**config.mk**
```make
export PLATFORM = ihp-sg13g2
export DESIGN_NAME = tl_rx_fc_init_capture
export DESIGN_NICKNAME = d
export VERILOG_FILES = /design/src/rtl/tl_rx_fc_pkg.sv /design/src/rtl/tl_rx_fc_type_slice.sv /design/src/rtl/tl_rx_fc_init_capture.sv
export SDC_FILE = /design/constraint.sdc
export NUM_CORES = 1
export LEC_CHECK = 0
export ABC_CLOCK_PERIOD_IN_PS = 3270
export BUFFER_PORTS_ARGS = -buffer_cell sg13g2_buf_1
export CAP_MARGIN = 15
export CORE_MARGIN = 20
export CORE_UTILIZATION = 49
export DETAILED_ROUTE_END_ITERATION = 8
export PLACE_DENSITY_LB_ADDON = 0.2
export SYNTH_ARGS = -nofsm -noshare
export SYNTH_HDL_FRONTEND = slang
export SYNTH_SLANG_ARGS = --single-unit
```
**constraint.sdc**
```tcl
create_clock -name clk -period 3.27 [get_ports clk]
set_clock_uncertainty 0.1 [all_clocks]
set_input_delay 0.981 -clock clk [delete_from_list [all_inputs] [get_ports clk]]
set_output_delay 0.981 -clock clk [all_outputs]
set_load 0.02 [all_outputs]
```
**src/rtl/tl_rx_fc_pkg.sv**
```systemverilog
// Shared encodings for the TL RX flow-control initialisation tracker:
// FSM states, FC type codes and FC DLLP kind codes.
package tl_rx_fc_pkg;

  typedef enum logic [1:0] {
    ST_IDLE  = 2'd0,
    ST_INIT1 = 2'd1,
    ST_INIT2 = 2'd2,
    ST_DONE  = 2'd3
  } fc_state_e;

  localparam logic [1:0] FC_TYPE_P    = 2'b00;
  localparam logic [1:0] FC_TYPE_NP   = 2'b01;
  localparam logic [1:0] FC_TYPE_CPL  = 2'b10;
  localparam logic [1:0] FC_TYPE_RSVD = 2'b11;

  localparam logic [1:0] KIND_INITFC1 = 2'b00;
  localparam logic [1:0] KIND_INITFC2 = 2'b01;
  localparam logic [1:0] KIND_UPDATEFC = 2'b10;
  localparam logic [1:0] KIND_RSVD    = 2'b11;

endpackage

```
**src/rtl/tl_rx_fc_type_slice.sv**
```systemverilog
// Storage for one FC type: a recorded flag plus the first advertised
// header/data credits and scales. Once recorded, the values are frozen until clear.
module tl_rx_fc_type_slice #(
  parameter int HDR_W      = 12,
  parameter int DATA_W     = 16,
  parameter int DLL_HDR_W  = 12,
  parameter int DLL_DATA_W = 16
) (
  input  logic                  clk,
  input  logic                  rst,
  input  logic                  load,
  input  logic                  clear,
  input  logic [DLL_HDR_W-1:0]  dll_hdr_creds,
  input  logic [DLL_DATA_W-1:0] dll_data_creds,
  input  logic [1:0]            dll_hdr_scale,
  input  logic [1:0]            dll_data_scale,
  output logic                  recorded,
  output logic [HDR_W-1:0]      hdr_creds,
  output logic [DATA_W-1:0]     data_creds,
  output logic [1:0]            hdr_scale,
  output logic [1:0]            data_scale
);

  logic [HDR_W-1:0]  hdr_fit_s;
  logic [DATA_W-1:0] data_fit_s;
  logic              recorded_r;
  logic [HDR_W-1:0]  hdr_creds_r;
  logic [DATA_W-1:0] data_creds_r;
  logic [1:0]        hdr_scale_r;
  logic [1:0]        data_scale_r;

  // DLL fields are truncated or zero-extended to the storage width
  if (HDR_W <= DLL_HDR_W) begin : g_hdr_trunc
    assign hdr_fit_s = dll_hdr_creds[HDR_W-1:0];
  end else begin : g_hdr_ext
    assign hdr_fit_s = {{(HDR_W-DLL_HDR_W){1'b0}}, dll_hdr_creds};
  end

  if (DATA_W <= DLL_DATA_W) begin : g_data_trunc
    assign data_fit_s = dll_data_creds[DATA_W-1:0];
  end else begin : g_data_ext
    assign data_fit_s = {{(DATA_W-DLL_DATA_W){1'b0}}, dll_data_creds};
  end

  // Capture-once storage; clear has priority over load
  always_ff @(posedge clk or posedge rst) begin
    if (rst) begin
      recorded_r   <= 1'b0;
      hdr_creds_r  <= {HDR_W{1'b0}};
      data_creds_r <= {DATA_W{1'b0}};
      hdr_scale_r  <= 2'b00;
      data_scale_r <= 2'b00;
    end else if (clear) begin
      recorded_r   <= 1'b0;
      hdr_creds_r  <= {HDR_W{1'b0}};
      data_creds_r <= {DATA_W{1'b0}};
      hdr_scale_r  <= 2'b00;
      data_scale_r <= 2'b00;
    end else if (load && !recorded_r) begin
      recorded_r   <= 1'b1;
      hdr_creds_r  <= hdr_fit_s;
      data_creds_r <= data_fit_s;
      hdr_scale_r  <= dll_hdr_scale;
      data_scale_r <= dll_data_scale;
    end
  end

  assign recorded   = recorded_r;
  assign hdr_creds  = hdr_creds_r;
  assign data_creds = data_creds_r;
  assign hdr_scale  = hdr_scale_r;
  assign data_scale = data_scale_r;

endmodule

```
**src/rtl/tl_rx_fc_init_capture.sv**
```systemverilog
// RX flow-control init tracker: FC_INIT1 -> FC_INIT2 -> DONE sequencing,
// per-type credit capture, checker feed mux and sticky protocol error.
module tl_rx_fc_init_capture
  import tl_rx_fc_pkg::*;
#(
  parameter int FC_DATA_CREDS_WIDTH  = 16,
  parameter int FC_HDR_CREDS_WIDTH   = 12,
  parameter int DLL_DATA_CREDS_WIDTH = 16,
  parameter int DLL_HDR_CREDS_WIDTH  = 12
) (
  input  logic                            clk,
  input  logic                            rst,
  input  logic                            dll_link_up,
  input  logic                            dll_valid,
  input  logic [1:0]                      dll_dllp_kind,
  input  logic [1:0]                      dll_fc_type,
  input  logic [DLL_HDR_CREDS_WIDTH-1:0]  dll_hdr_creds,
  input  logic [DLL_DATA_CREDS_WIDTH-1:0] dll_data_creds,
  input  logic [1:0]                      dll_hdr_scale,
  input  logic [1:0]                      dll_data_scale,
  input  logic                            flow_control_error,
  output logic                            flow_control_en,
  output logic [FC_HDR_CREDS_WIDTH-1:0]   hdr_creds_reg,
  output logic [FC_DATA_CREDS_WIDTH-1:0]  data_creds_reg,
  output logic [1:0]                      hdr_scale_reg,
  output logic [1:0]                      data_scale_reg,
  output logic [2:0]                      fc_recorded,
  output logic                            fc_init1_done,
  output logic                            fc_init_done,
  output logic                            fc_error_sticky
);

  fc_state_e state_r, state_next_s;
  logic      init1_done_r, init_done_r, error_sticky_r;

  logic [2:0] slice_rec_s;
  logic [FC_HDR_CREDS_WIDTH-1:0]  slice_hdr_s   [3];
  logic [FC_DATA_CREDS_WIDTH-1:0] slice_data_s  [3];
  logic [1:0]                     slice_hscl_s  [3];
  logic [1:0]                     slice_dscl_s  [3];

  logic       type_ok_s, kind_ok_s, init_kind_s, advance_kind_s;
  logic       type_recorded_s, record_s, advance_done_s, clear_s;
  logic [2:0] load_s, recorded_next_s;

  assign type_ok_s      = (dll_fc_type != FC_TYPE_RSVD);
  assign kind_ok_s      = (dll_dllp_kind != KIND_RSVD);
  assign init_kind_s    = (dll_dllp_kind == KIND_INITFC1) || (dll_dllp_kind == KIND_INITFC2);
  assign advance_kind_s = (dll_dllp_kind == KIND_INITFC2) || (dll_dllp_kind == KIND_UPDATEFC);
  assign clear_s        = ~dll_link_up;

  // Select the stored slice addressed by the presented FC type
  always_comb begin
    type_recorded_s = 1'b0;
    hdr_creds_reg   = {FC_HDR_CREDS_WIDTH{1'b0}};
    data_creds_reg  = {FC_DATA_CREDS_WIDTH{1'b0}};
    hdr_scale_reg   = 2'b00;
    data_scale_reg  = 2'b00;
    case (dll_fc_type)
      FC_TYPE_P, FC_TYPE_NP, FC_TYPE_CPL: begin
        type_recorded_s = slice_rec_s[dll_fc_type];
        hdr_creds_reg   = slice_hdr_s[dll_fc_type];
        data_creds_reg  = slice_data_s[dll_fc_type];
        hdr_scale_reg   = slice_hscl_s[dll_fc_type];
        data_scale_reg  = slice_dscl_s[dll_fc_type];
      end
      default: begin
        type_recorded_s = 1'b0;
      end
    endcase
  end

  assign flow_control_en = dll_valid & dll_link_up & type_ok_s & kind_ok_s & type_recorded_s;

  // Only a clean init DLLP of a not-yet-recorded type is captured
  assign record_s = ((state_r == ST_INIT1) || (state_r == ST_INIT2)) & dll_link_up & dll_valid &
                    init_kind_s & type_ok_s & ~type_recorded_s & ~flow_control_error;

  assign load_s = {record_s & (dll_fc_type == FC_TYPE_CPL),
                   record_s & (dll_fc_type == FC_TYPE_NP),
                   record_s & (dll_fc_type == FC_TYPE_P)};
  assign recorded_next_s = slice_rec_s | load_s;

  assign advance_done_s = dll_valid & advance_kind_s & type_ok_s & type_recorded_s &
                          ~flow_control_error & ~error_sticky_r;

  for (genvar i = 0; i < 3; i++) begin : g_slice
    tl_rx_fc_type_slice #(
      .HDR_W      (FC_HDR_CREDS_WIDTH),
      .DATA_W     (FC_DATA_CREDS_WIDTH),
      .DLL_HDR_W  (DLL_HDR_CREDS_WIDTH),
      .DLL_DATA_W (DLL_DATA_CREDS_WIDTH)
    ) u_slice (
      .clk            (clk),
      .rst            (rst),
      .load           (load_s[i]),
      .clear          (clear_s),
      .dll_hdr_creds  (dll_hdr_creds),
      .dll_data_creds (dll_data_creds),
      .dll_hdr_scale  (dll_hdr_scale),
      .dll_data_scale (dll_data_scale),
      .recorded       (slice_rec_s[i]),
      .hdr_creds      (slice_hdr_s[i]),
      .data_creds     (slice_data_s[i]),
      .hdr_scale      (slice_hscl_s[i]),
      .data_scale     (slice_dscl_s[i])
    );
  end

  // Next-state logic; link-down overrides every state
  always_comb begin
    state_next_s = state_r;
    if (!dll_link_up) begin
      state_next_s = ST_IDLE;
    end else begin
      case (state_r)
        ST_IDLE:  state_next_s = ST_INIT1;
        ST_INIT1: state_next_s = (recorded_next_s == 3'b111) ? ST_INIT2 : ST_INIT1;
        ST_INIT2: state_next_s = advance_done_s ? ST_DONE : ST_INIT2;
        ST_DONE:  state_next_s = ST_DONE;
        default:  state_next_s = ST_IDLE;
      endcase
    end
  end

  // State register with status flags registered alongside it
  always_ff @(posedge clk or posedge rst) begin
    if (rst) begin
      state_r      <= ST_IDLE;
      init1_done_r <= 1'b0;
      init_done_r  <= 1'b0;
    end else begin
      state_r      <= state_next_s;
      init1_done_r <= (state_next_s == ST_INIT2) || (state_next_s == ST_DONE);
      init_done_r  <= (state_next_s == ST_DONE);
    end
  end

  // Sticky protocol error, cleared only by reset or link-down
  always_ff @(posedge clk or posedge rst) begin
    if (rst) begin
      error_sticky_r <= 1'b0;
    end else if (!dll_link_up) begin
      error_sticky_r <= 1'b0;
    end else if (flow_control_en && flow_control_error) begin
      error_sticky_r <= 1'b1;
    end
  end

  assign fc_recorded     = slice_rec_s;
  assign fc_init1_done   = init1_done_r;
  assign fc_init_done    = init_done_r;
  assign fc_error_sticky = error_sticky_r;

endmodule

```
==> reports/results.ini, run 1 <==
[drt]
drc = 0
vias_per_cell = 6.17
ant_nets = 0
wirelength_um = 18700
post_drt_wl_per_cell_um = 26.8
via_count = 4315
drt_iter0_drc = 256
drtPass1Iterations = 5

[layout]
antenna_cells = 0
area_growth_pct = 13.8
finish.utilization = 0.575
layout-drive-gt1-share = 0.0415
nets = 733
fin_area_um2 = 10900
largest_reg_flops = 48

[worst_setup_path]
path_class = in -> out
crit_path_end_kind = output port
worst_r2r_path_depth = 7
cp.required_ns = 2.19
critPathLaunch = dll_fc_type[1]
cp-start-kind = input pin
crit_fanout = 8
crit_arrival_ns = 1.93
endpoint = data_creds_reg[10]
reg2reg_from = fc_init1_done
r2r_setup_slack_ns = 1.45
r2r_end = g_slice[2].u_slice.data_creds[3]

[floorplanning]
ios = 80
std_cell_rows = 36
start_util = 0.505
n_tap_cell = 0
dieArea_um2 = 32400
die_h_um = 180
die-width_um = 180
coreArea_um2 = 19000

[global_routing]
use_metal2 = 0.208
grt_max_degree = 17
antenna_found_initial = 0
grt_pass1_vias = 4482
grt_usage = 0.0793
overflow = 0
grtUsagemetal4 = 0
grt_pass1_wl_um = 30200
use_metal3 = 0.120
top_usage_layer = Metal2

[outcome]
failed_checks = fanout limit
status = finished, violations left

[synth]
ys_ff_latch = 103
yosys_warnings = 1
synthCells = 565
synth_xor_area_frac = 0.00302
syn-cell-area_um2 = 9610
muxShareOfSynthArea = 0.0623
synth_seq_area_share = 0.525
netlist.area_leader.share = 0.525
yosysUniqueCellTypes = 30
synthTopCellsByArea = dfrbpq_1, o21ai_1, nand3_1
synth_compound_area_frac = 0.123
synth_top_area_cell = dfrbpq_1
synth_comb_area_leader = simple AND/OR/NAND/NOR gates
avgSynthCellArea_um2 = 17.0
synthesis.nets = 606
yosys.area_share.simple = 0.206

[clocking]
cts_tree = done
hold_buffers = 0
numCtsBuffers = 17
cts.repair.resized = 0
ctsHtreeMaxLevel = 4
clock_sinks = 103
root_buffer = buf_8
path_clk_slew_ns = 0.03
cts_max_path_buffers = 2
cts_setup_buffers = 0
clock_latency_ns = 0.29

[flow_run]
drv_cap = 0

[placed_design]
post-place-ws_ns = 0.260
post_dp_cell_area_um2 = 10100
portBuffers = 79
dp_hpwl_um = 14400
place_congestion = 0.519

[sta]
holdWs_ns = 0.191
fanout_violations = 1
finalHoldViolCount = 0
worst_slack_ns = 0.257
post-route-min-period_ns = 3.01
tightest_slew_ns = 0.448
worst_slew_margin_rel = 0.821
final.period_utilization = 0.921
setup-tns-final_ns = 0
rsz0062_at_grt = no
finalMaxSlewViolations = 0
fmax_mhz = 332
setup_violations = 0

[power_and_ir_drop]
p_leak_nw = 562
power_density_nw_per_um2 = 268
ir_worst_vdd_v = 0.00550

[hold_path]
hp-class = reg -> reg

==> routing by layer <==
layer	up-vias	wire length, um
Metal1	2268	-
Metal3	70	8350
Metal5	-	4
Metal4	2	264
Metal2	1975	10100
==> per-stage QoR <==
stage	power (mW)	cells
2_1_floorplan	1.80	565
5_1_grt	3.01	699
3_5_place_dp	1.83	673
6_report	2.93	699
3_3_place_gp	1.83	673
4_1_cts	2.95	699
==> cells in the mapped netlist (all sizes together) <==
master	instances
dfrbpq	103
o21ai	93
nand3	70
and2	65
nand2	62
buf	55
a21oi	35
mux2	33
inv	19
nor4	6
nor2b	4
nor2	3
nor3	3
and3	2
nand3b	2
nand4	2
or2	2
a21o	1
a22oi	1
nand2b	1
or4	1
xnor2	1
xor2	1
==> worst max-delay path: stages <==
cell and delay (ns):
buf_1 0.13, buf_1 0.20, buf_1 0.21, and2_1 0.13, a21oi_1 0.04, o21ai_1 0.10, buf_1 0.14
==> area by class of cell <==
| class | count | area (um^2) |
|---|---|---|
| flip-flops and latches | 103 | 5050 |
| multi-input cells | 388 | 3790 |
| clock inverters | 9 | 49.0 |
| inverters | 19 | 109 |
| repair buffers | 163 | 1200 |
| fillers | 1040 | 8070 |
| clock buffers | 17 | 749 |
==> kinds of logic (layout without fill, tap and decap cells) <==
group           count (synthesis)  count (layout)
simple gates                  223             223
compound gates                130             130
xor+xnor                        2               2
flops                         103             103
buf+inv                        74             208
mux                            33              33
==> worst min path at each step <==
| stage | startpoint | endpoint | slack, ns | depth (start not counted) |
|---|---|---|---|---|
| after global placement | g_slice[1].u_slice.hdr_creds[3] | g_slice[1].u_slice.hdr_creds[3] | 0.18 | 2 |
| after floorplan | g_slice[1].u_slice.hdr_creds[0] | g_slice[1].u_slice.hdr_creds[0] | 0.17 | 2 |
| final | g_slice[1].u_slice.hdr_creds[2] | g_slice[1].u_slice.hdr_creds[2] | 0.19 | 2 |
| after detailed placement | g_slice[1].u_slice.hdr_creds[2] | g_slice[1].u_slice.hdr_creds[2] | 0.18 | 2 |
| after global routing | g_slice[1].u_slice.hdr_creds[5] | g_slice[1].u_slice.hdr_creds[5] | 0.21 | 2 |
| after CTS | g_slice[1].u_slice.hdr_creds[2] | g_slice[1].u_slice.hdr_creds[2] | 0.19 | 2 |
==> power breakdown <==
part / internal (mW) / switching [mW] / total (mW)
Sequential: 1.71 / 0.00234 / 1.71
Clock: 0.740 / 0.371 / 1.11
Combinational: 0.0292 / 0.0760 / 0.105
Total: 2.48 / 0.450 / 2.93
==> layout by cell type (no fill, tap or decap), types with 4 or more instances in the layout <==
master / n
buf_1: 156
inv_1: 27
mux2_1: 33
nand2_1: 62
nand3_1: 70
o21ai_1: 93
a21oi_1: 35
nor2b_1: 4
dfrbpq_1: 103
buf_2: 7
and2_1: 65
buf_16: 16
Note: power is estimated with default switching activity, not from simulation.
==> run 2: changes to the inputs <==
--- a/config.mk
+++ b/config.mk
@@ -10,6 +10,8 @@
 export CAP_MARGIN = 15
 export CORE_MARGIN = 20
 export CORE_UTILIZATION = 49
+export CTS_BUF_LIST = sg13g2_buf_8
+export CTS_CLUSTER_SIZE = 4
 export DETAILED_ROUTE_END_ITERATION = 8
 export PLACE_DENSITY_LB_ADDON = 0.2
 export SYNTH_ARGS = -nofsm -noshare
==> run 2 against run 1 <==
Effect of this change:
- sequential share of layout area grew 1.5 points
- critical path depth is the same
- the run still ends with fanout limit unresolved
- sequential cell count unchanged
==> reports/results.ini, run 2 (synthesis gave the netlist of run 1 again) <==
[worst_setup_path]
path_class = in -> out
cp.required_ns = 2.19  ; about the same
worst_r2r_path_depth = 7  ; unchanged
cp_cell_sequence = buf_1, buf_1, buf_1, and2_1, a21oi_1, o21ai_1, buf_1
crit_fanout = 8  ; unchanged
crit_path_end_kind = output port
critPathSlowestCell = buf_1
cpPeakStageDelay_ns = 0.21  ; about the same
path_common_cell = buf_1
crit_arrival_ns = 1.93  ; about the same
cp-start-kind = input pin

[sta]
setup_violations = 0  ; unchanged
post-route-min-period_ns = 3.01  ; -0.00224 ns
worst_slew_margin_rel = 0.814  ; -0.00687
fanout_violations = 1  ; unchanged
tightest_slew_ns = 0.465  ; +0.0172 ns
fmax_mhz = 332  ; about the same
rsz0062_at_grt = no
setup-tns-final_ns = 0  ; unchanged
holdWs_ns = 0.191  ; +0.000728 ns
finalHoldViolCount = 0  ; unchanged
finalMaxSlewViolations = 0  ; unchanged
final.period_utilization = 0.921  ; about the same

[drt]
vias_per_cell = 6.15  ; -0.39%
ant_nets = 0  ; unchanged
route.metal3.wl_um = 8210  ; -1.7%
via_count = 4298  ; -0.39%
post_drt_wl_per_cell_um = 26.6  ; -0.59%
drt_iter0_drc = 238  ; -7.0%
wl_metal4_um = 227  ; -14%
wirelength_um = 18600  ; -0.59%
drc = 0  ; unchanged
drtPass1Iterations = 5  ; unchanged
top_layer_used = Metal5
drt-metal2-wl_um = 10200  ; +0.65%

[layout]
final_common_cell = buf_1
area_growth_pct = 10.2
layout-drive-gt1-share = 0.0415  ; unchanged
finish.utilization = 0.557  ; -0.0183
antenna_cells = 0  ; unchanged
largest_reg_flops = 48  ; unchanged
nets = 733  ; unchanged
fin_area_um2 = 10600  ; -3.2%
layout_common_cells = buf_1, dfrbpq_1, o21ai_1

[floorplanning]
dieArea_um2 = 32400  ; unchanged
std_cell_rows = 36  ; unchanged
start_util = 0.505  ; unchanged
n_tap_cell = 0  ; unchanged
coreArea_um2 = 19000  ; unchanged
die_h_um = 180  ; unchanged
ios = 80  ; unchanged
die-width_um = 180  ; unchanged

[hold_path]
hp-class = reg -> reg
hold_depth = 2  ; unchanged

[flow_run]
drv_cap = 0  ; unchanged

[clocking]
cts_tree = done
clock_sinks = 103  ; unchanged
cts.repair.resized = 0  ; unchanged
root_buffer = buf_8
path_clk_slew_ns = 0.03  ; about the same
hold_buffers = 0  ; unchanged
cts_max_path_buffers = 2  ; unchanged
numCtsBuffers = 17  ; unchanged
clock_latency_ns = 0.23  ; -0.06 ns
cts_setup_buffers = 0  ; unchanged
ctsHtreeMaxLevel = 4  ; unchanged

[placed_design]
portBuffers = 79  ; unchanged
dp_hpwl_um = 14400  ; unchanged
place_congestion = 0.519  ; unchanged
post_dp_cell_area_um2 = 10100  ; unchanged

[power_and_ir_drop]
p_sw_mw = 0.392  ; -13%
pwr-share-seq = 0.680  ; +0.095
power_density_nw_per_um2 = 238  ; -11%
p_int_mw = 2.13  ; -14%
power_frac_clock = 0.279  ; -0.100
p_leak_nw = 572  ; +1.7%
swShare = 0.156  ; +0.00224
ir_worst_vdd_v = 0.00948  ; +72%
p_comb_frac = 0.042  ; +0.006

[global_routing]
overflow = 0  ; unchanged
grt_max_degree = 17  ; unchanged
grt_usage = 0.0789  ; -0.000359
grt_pass1_wl_um = 30100  ; -0.45%
grt_pass1_vias = 4466  ; -0.36%
antenna_found_initial = 0  ; unchanged

[outcome]
failed_checks = fanout limit
status = finished, violations left

==> run 2: final timing paths <==
check | start | end | slack (ns)
max reg2reg | fc_init1_done | g_slice[2].u_slice.hdr_creds[8] | 1.47
max | dll_fc_type[1] | data_creds_reg[10] | 0.26
max in group asynchronous | rst | g_slice[1].u_slice.recorded | 1.35
min reg2reg | g_slice[1].u_slice.hdr_creds[2] | g_slice[1].u_slice.hdr_creds[2] | 0.19
min in group asynchronous | rst | g_slice[2].u_slice.hdr_creds[2] | 0.96
min | g_slice[1].u_slice.hdr_creds[2] | g_slice[1].u_slice.hdr_creds[2] | 0.19
==> run 2: power groups by stage <==
| stage | clock [mW] | sequential, mW | combinational, mW |
|---|---|---|---|
| after floorplan | 0 | 1.73 | 0.0633 |
| after global placement | 0 | 1.73 | 0.104 |
| after detailed placement | 0 | 1.73 | 0.105 |
| after CTS | 0.717 | 1.71 | 0.106 |
| after global routing | 0.762 | 1.71 | 0.118 |
| final | 0.702 | 1.71 | 0.105 |
==> run 2: metal layers <==
layer	track usage	vias to the layer above
Metal5	0	-
Metal4	0	2
Metal3	0.121	61
Metal2	0.205	1970
Metal1	-	2265
==> run 2: worst max-delay path, delay by kind of cell <==
family,cells,cell delay [ns]
buf+inv,4,0.68
simple gates,1,0.13
compound gates,2,0.14
==> run 2: through the flow <==
stage	total power, mW	cells	worst slack (ns)
floorplan	1.80	565	0.209
global placement	1.83	673	0.281
detailed placement	1.83	673	0.260
CTS	2.53	699	0.260
global route	2.59	699	0.108
finish	2.52	699	0.260
==> run 2: cell type report <==
class | instances | area (um^2)
Timing Repair Buffer | 163 | 1200
Fill cell | 1071 | 8420
Sequential cell | 103 | 5050
Inverter | 19 | 109
Multi-Input combinational cell | 388 | 3790
Clock buffer | 17 | 401
Clock inverter | 9 | 49.0
==> run 3: changes to the inputs <==
--- a/config.mk
+++ b/config.mk
@@ -10,7 +10,7 @@
 export CAP_MARGIN = 15
 export CORE_MARGIN = 20
 export CORE_UTILIZATION = 49
-export CTS_BUF_LIST = sg13g2_buf_8
+export CTS_BUF_LIST = sg13g2_buf_2
 export CTS_CLUSTER_SIZE = 4
 export DETAILED_ROUTE_END_ITERATION = 8
 export PLACE_DENSITY_LB_ADDON = 0.2
==> run 3 against run 2 <==
Effect of this change:
- the run still ends with fanout limit unresolved
- clock power decreased by 46%
- die area unchanged
- sequential share of layout area increased by 1.1 points
- global-route usage about the same
==> reports/results.ini, run 3 (synthesis gave the netlist of run 1 again) <==
[worst_setup_path]
r2r_end = g_slice[2].u_slice.hdr_creds[8]
endpoint = data_creds_reg[10]
crit_arrival_ns = 1.94  ; about the same
crit_path_end_kind = output port
critPathLaunch = dll_fc_type[1]
cp.required_ns = 2.19  ; about the same
worst_r2r_path_depth = 7  ; unchanged
r2r_setup_slack_ns = 1.45  ; -0.02 ns
reg2reg_from = fc_init1_done
cp-start-kind = input pin
path_class = in -> out
crit_fanout = 8  ; unchanged

[power_and_ir_drop]
p_int_mw = 1.83  ; -14%
p_total_mw = 2.17  ; -14%
p_sw_mw = 0.347  ; -12%
pwr-share-seq = 0.777  ; +0.097
p_comb_frac = 0.048  ; +0.006
ir_worst_vdd_v = 0.00612  ; -35%
p_leak_nw = 580  ; +1.4%
swShare = 0.160  ; +0.00385
power_density_nw_per_um2 = 210  ; -12%
power_frac_clock = 0.175  ; -0.104

[clocking]
cts_tree = done
clock_sinks = 103  ; unchanged
numCtsBuffers = 17  ; unchanged
cts.repair.resized = 0  ; unchanged
ctsHtreeMaxLevel = 4  ; unchanged
root_buffer = buf_2
cts_setup_buffers = 0  ; unchanged
clock_latency_ns = 0.34  ; +0.11 ns
hold_buffers = 0  ; unchanged
cts_max_path_buffers = 2  ; unchanged
path_clk_slew_ns = 0.07  ; +0.04 ns

[layout]
finish.utilization = 0.544  ; -0.0130
antenna_cells = 0  ; unchanged
nets = 733  ; unchanged
layout-drive-gt1-share = 0.0415  ; unchanged
final_common_cell = buf_1
largest_reg_flops = 48  ; unchanged
layout_common_cells = buf_1, dfrbpq_1, o21ai_1
area_growth_pct = 7.65
fill_cells = 1083  ; +1.1%

[drt]
wl_metal4_um = 305  ; +34%
drt-metal2-wl_um = 10000  ; -1.3%
drc = 0  ; unchanged
drt_iter0_drc = 247  ; +3.8%
vias_per_cell = 6.15  ; about the same
ant_nets = 0  ; unchanged
drtPass1Iterations = 4  ; -1
route.metal3.wl_um = 8270  ; +0.78%
post_drt_wl_per_cell_um = 26.7  ; +0.12%
via_count = 4301  ; +0.070%
wirelength_um = 18600  ; +0.12%

[floorplanning]
die-width_um = 180  ; unchanged
dieArea_um2 = 32400  ; unchanged
start_util = 0.505  ; unchanged
n_tap_cell = 0  ; unchanged
std_cell_rows = 36  ; unchanged
ios = 80  ; unchanged
die_h_um = 180  ; unchanged
coreArea_um2 = 19000  ; unchanged

[global_routing]
grt_max_degree = 17  ; unchanged
antenna_found_initial = 0  ; unchanged
grt_usage = 0.0786  ; -0.000329
grt_pass1_wl_um = 30100  ; +0.12%
grt_pass1_vias = 4473  ; +0.16%
overflow = 0  ; unchanged

[sta]
tightest_slew_ns = 0.460  ; -0.00555 ns
finalHoldViolCount = 0  ; unchanged
finalMaxSlewViolations = 0  ; unchanged
rsz0062_at_grt = no
worst_slack_ns = 0.251  ; -0.00904 ns
setup-tns-final_ns = 0  ; unchanged
final.period_utilization = 0.923  ; +0.00276
post-route-min-period_ns = 3.02  ; +0.00904 ns
fmax_mhz = 331  ; -0.30%
setup_violations = 0  ; unchanged
worst_slew_margin_rel = 0.817  ; +0.00221
fanout_violations = 1  ; unchanged

[placed_design]
place_congestion = 0.519  ; unchanged
post-place-ws_ns = 0.260  ; unchanged
portBuffers = 79  ; unchanged
dp_hpwl_um = 14400  ; unchanged

[flow_run]
drv_cap = 0  ; unchanged

[hold_path]
hp-class = reg -> reg

[outcome]
status = finished, violations left
failed_checks = fanout limit

run 3: per-stage QoR:
step	instance area (um^2)	instances	hold WS (ns)
5_1_grt	10300	699	0.229
3_5_place_dp	10100	673	0.182
3_3_place_gp	10100	673	0.175
2_1_floorplan	9610	565	0.167
6_report	10300	699	0.207
4_1_cts	10300	699	0.206
run 3: area by class of cell:
class	instances	area [um^2]	share of cell area
Sequential cell	103	5050	0.488
Multi-Input combinational cell	388	3790	0.366
Timing Repair Buffer	163	1200	0.116
Clock buffer	17	154	0.0149
Inverter	19	109	0.0105
Clock inverter	9	49.0	0.00474
run 3: metal layers:
| layer | vias to the layer above | part of all wire | GRT usage |
|---|---|---|---|
| Metal1 | 2258 | - | - |
| Metal2 | 1968 | 0.54 | 0.201 |
| Metal3 | 71 | 0.44 | 0.122 |
| Metal4 | 4 | 0.016 | 0.000826 |
| Metal5 | - | 0.00075 | 0 |
run 3: worst min path at each step:
stage / from / to / slack [ns] / cells after the start
CTS: g_slice[1].u_slice.hdr_creds[2] / g_slice[1].u_slice.hdr_creds[2] / 0.21 / 2
global placement: g_slice[1].u_slice.hdr_creds[3] / g_slice[1].u_slice.hdr_creds[3] / 0.18 / 2
detailed placement: g_slice[1].u_slice.hdr_creds[2] / g_slice[1].u_slice.hdr_creds[2] / 0.18 / 2
floorplan: g_slice[1].u_slice.hdr_creds[0] / g_slice[1].u_slice.hdr_creds[0] / 0.17 / 2
global route: g_slice[0].u_slice.hdr_creds[3] / g_slice[0].u_slice.hdr_creds[3] / 0.23 / 2
finish: g_slice[0].u_slice.hdr_creds[3] / g_slice[0].u_slice.hdr_creds[3] / 0.21 / 2
run 3: critical path: stages:
cell and delay [ns]:
buf_1 0.13, buf_1 0.21, buf_1 0.21, and2_1 0.13, a21oi_1 0.04, o21ai_1 0.10
buf_1 0.14
run 3: power by group through the flow:
| stage | Clock (mW) | Sequential, mW | Combinational, mW |
|---|---|---|---|
| final | 0.379 | 1.69 | 0.105 |
| after global routing | 0.440 | 1.68 | 0.118 |
| after CTS | 0.393 | 1.69 | 0.106 |
| after detailed placement | 0 | 1.73 | 0.105 |
| after global placement | 0 | 1.73 | 0.104 |
| after floorplan | 0 | 1.73 | 0.0633 |
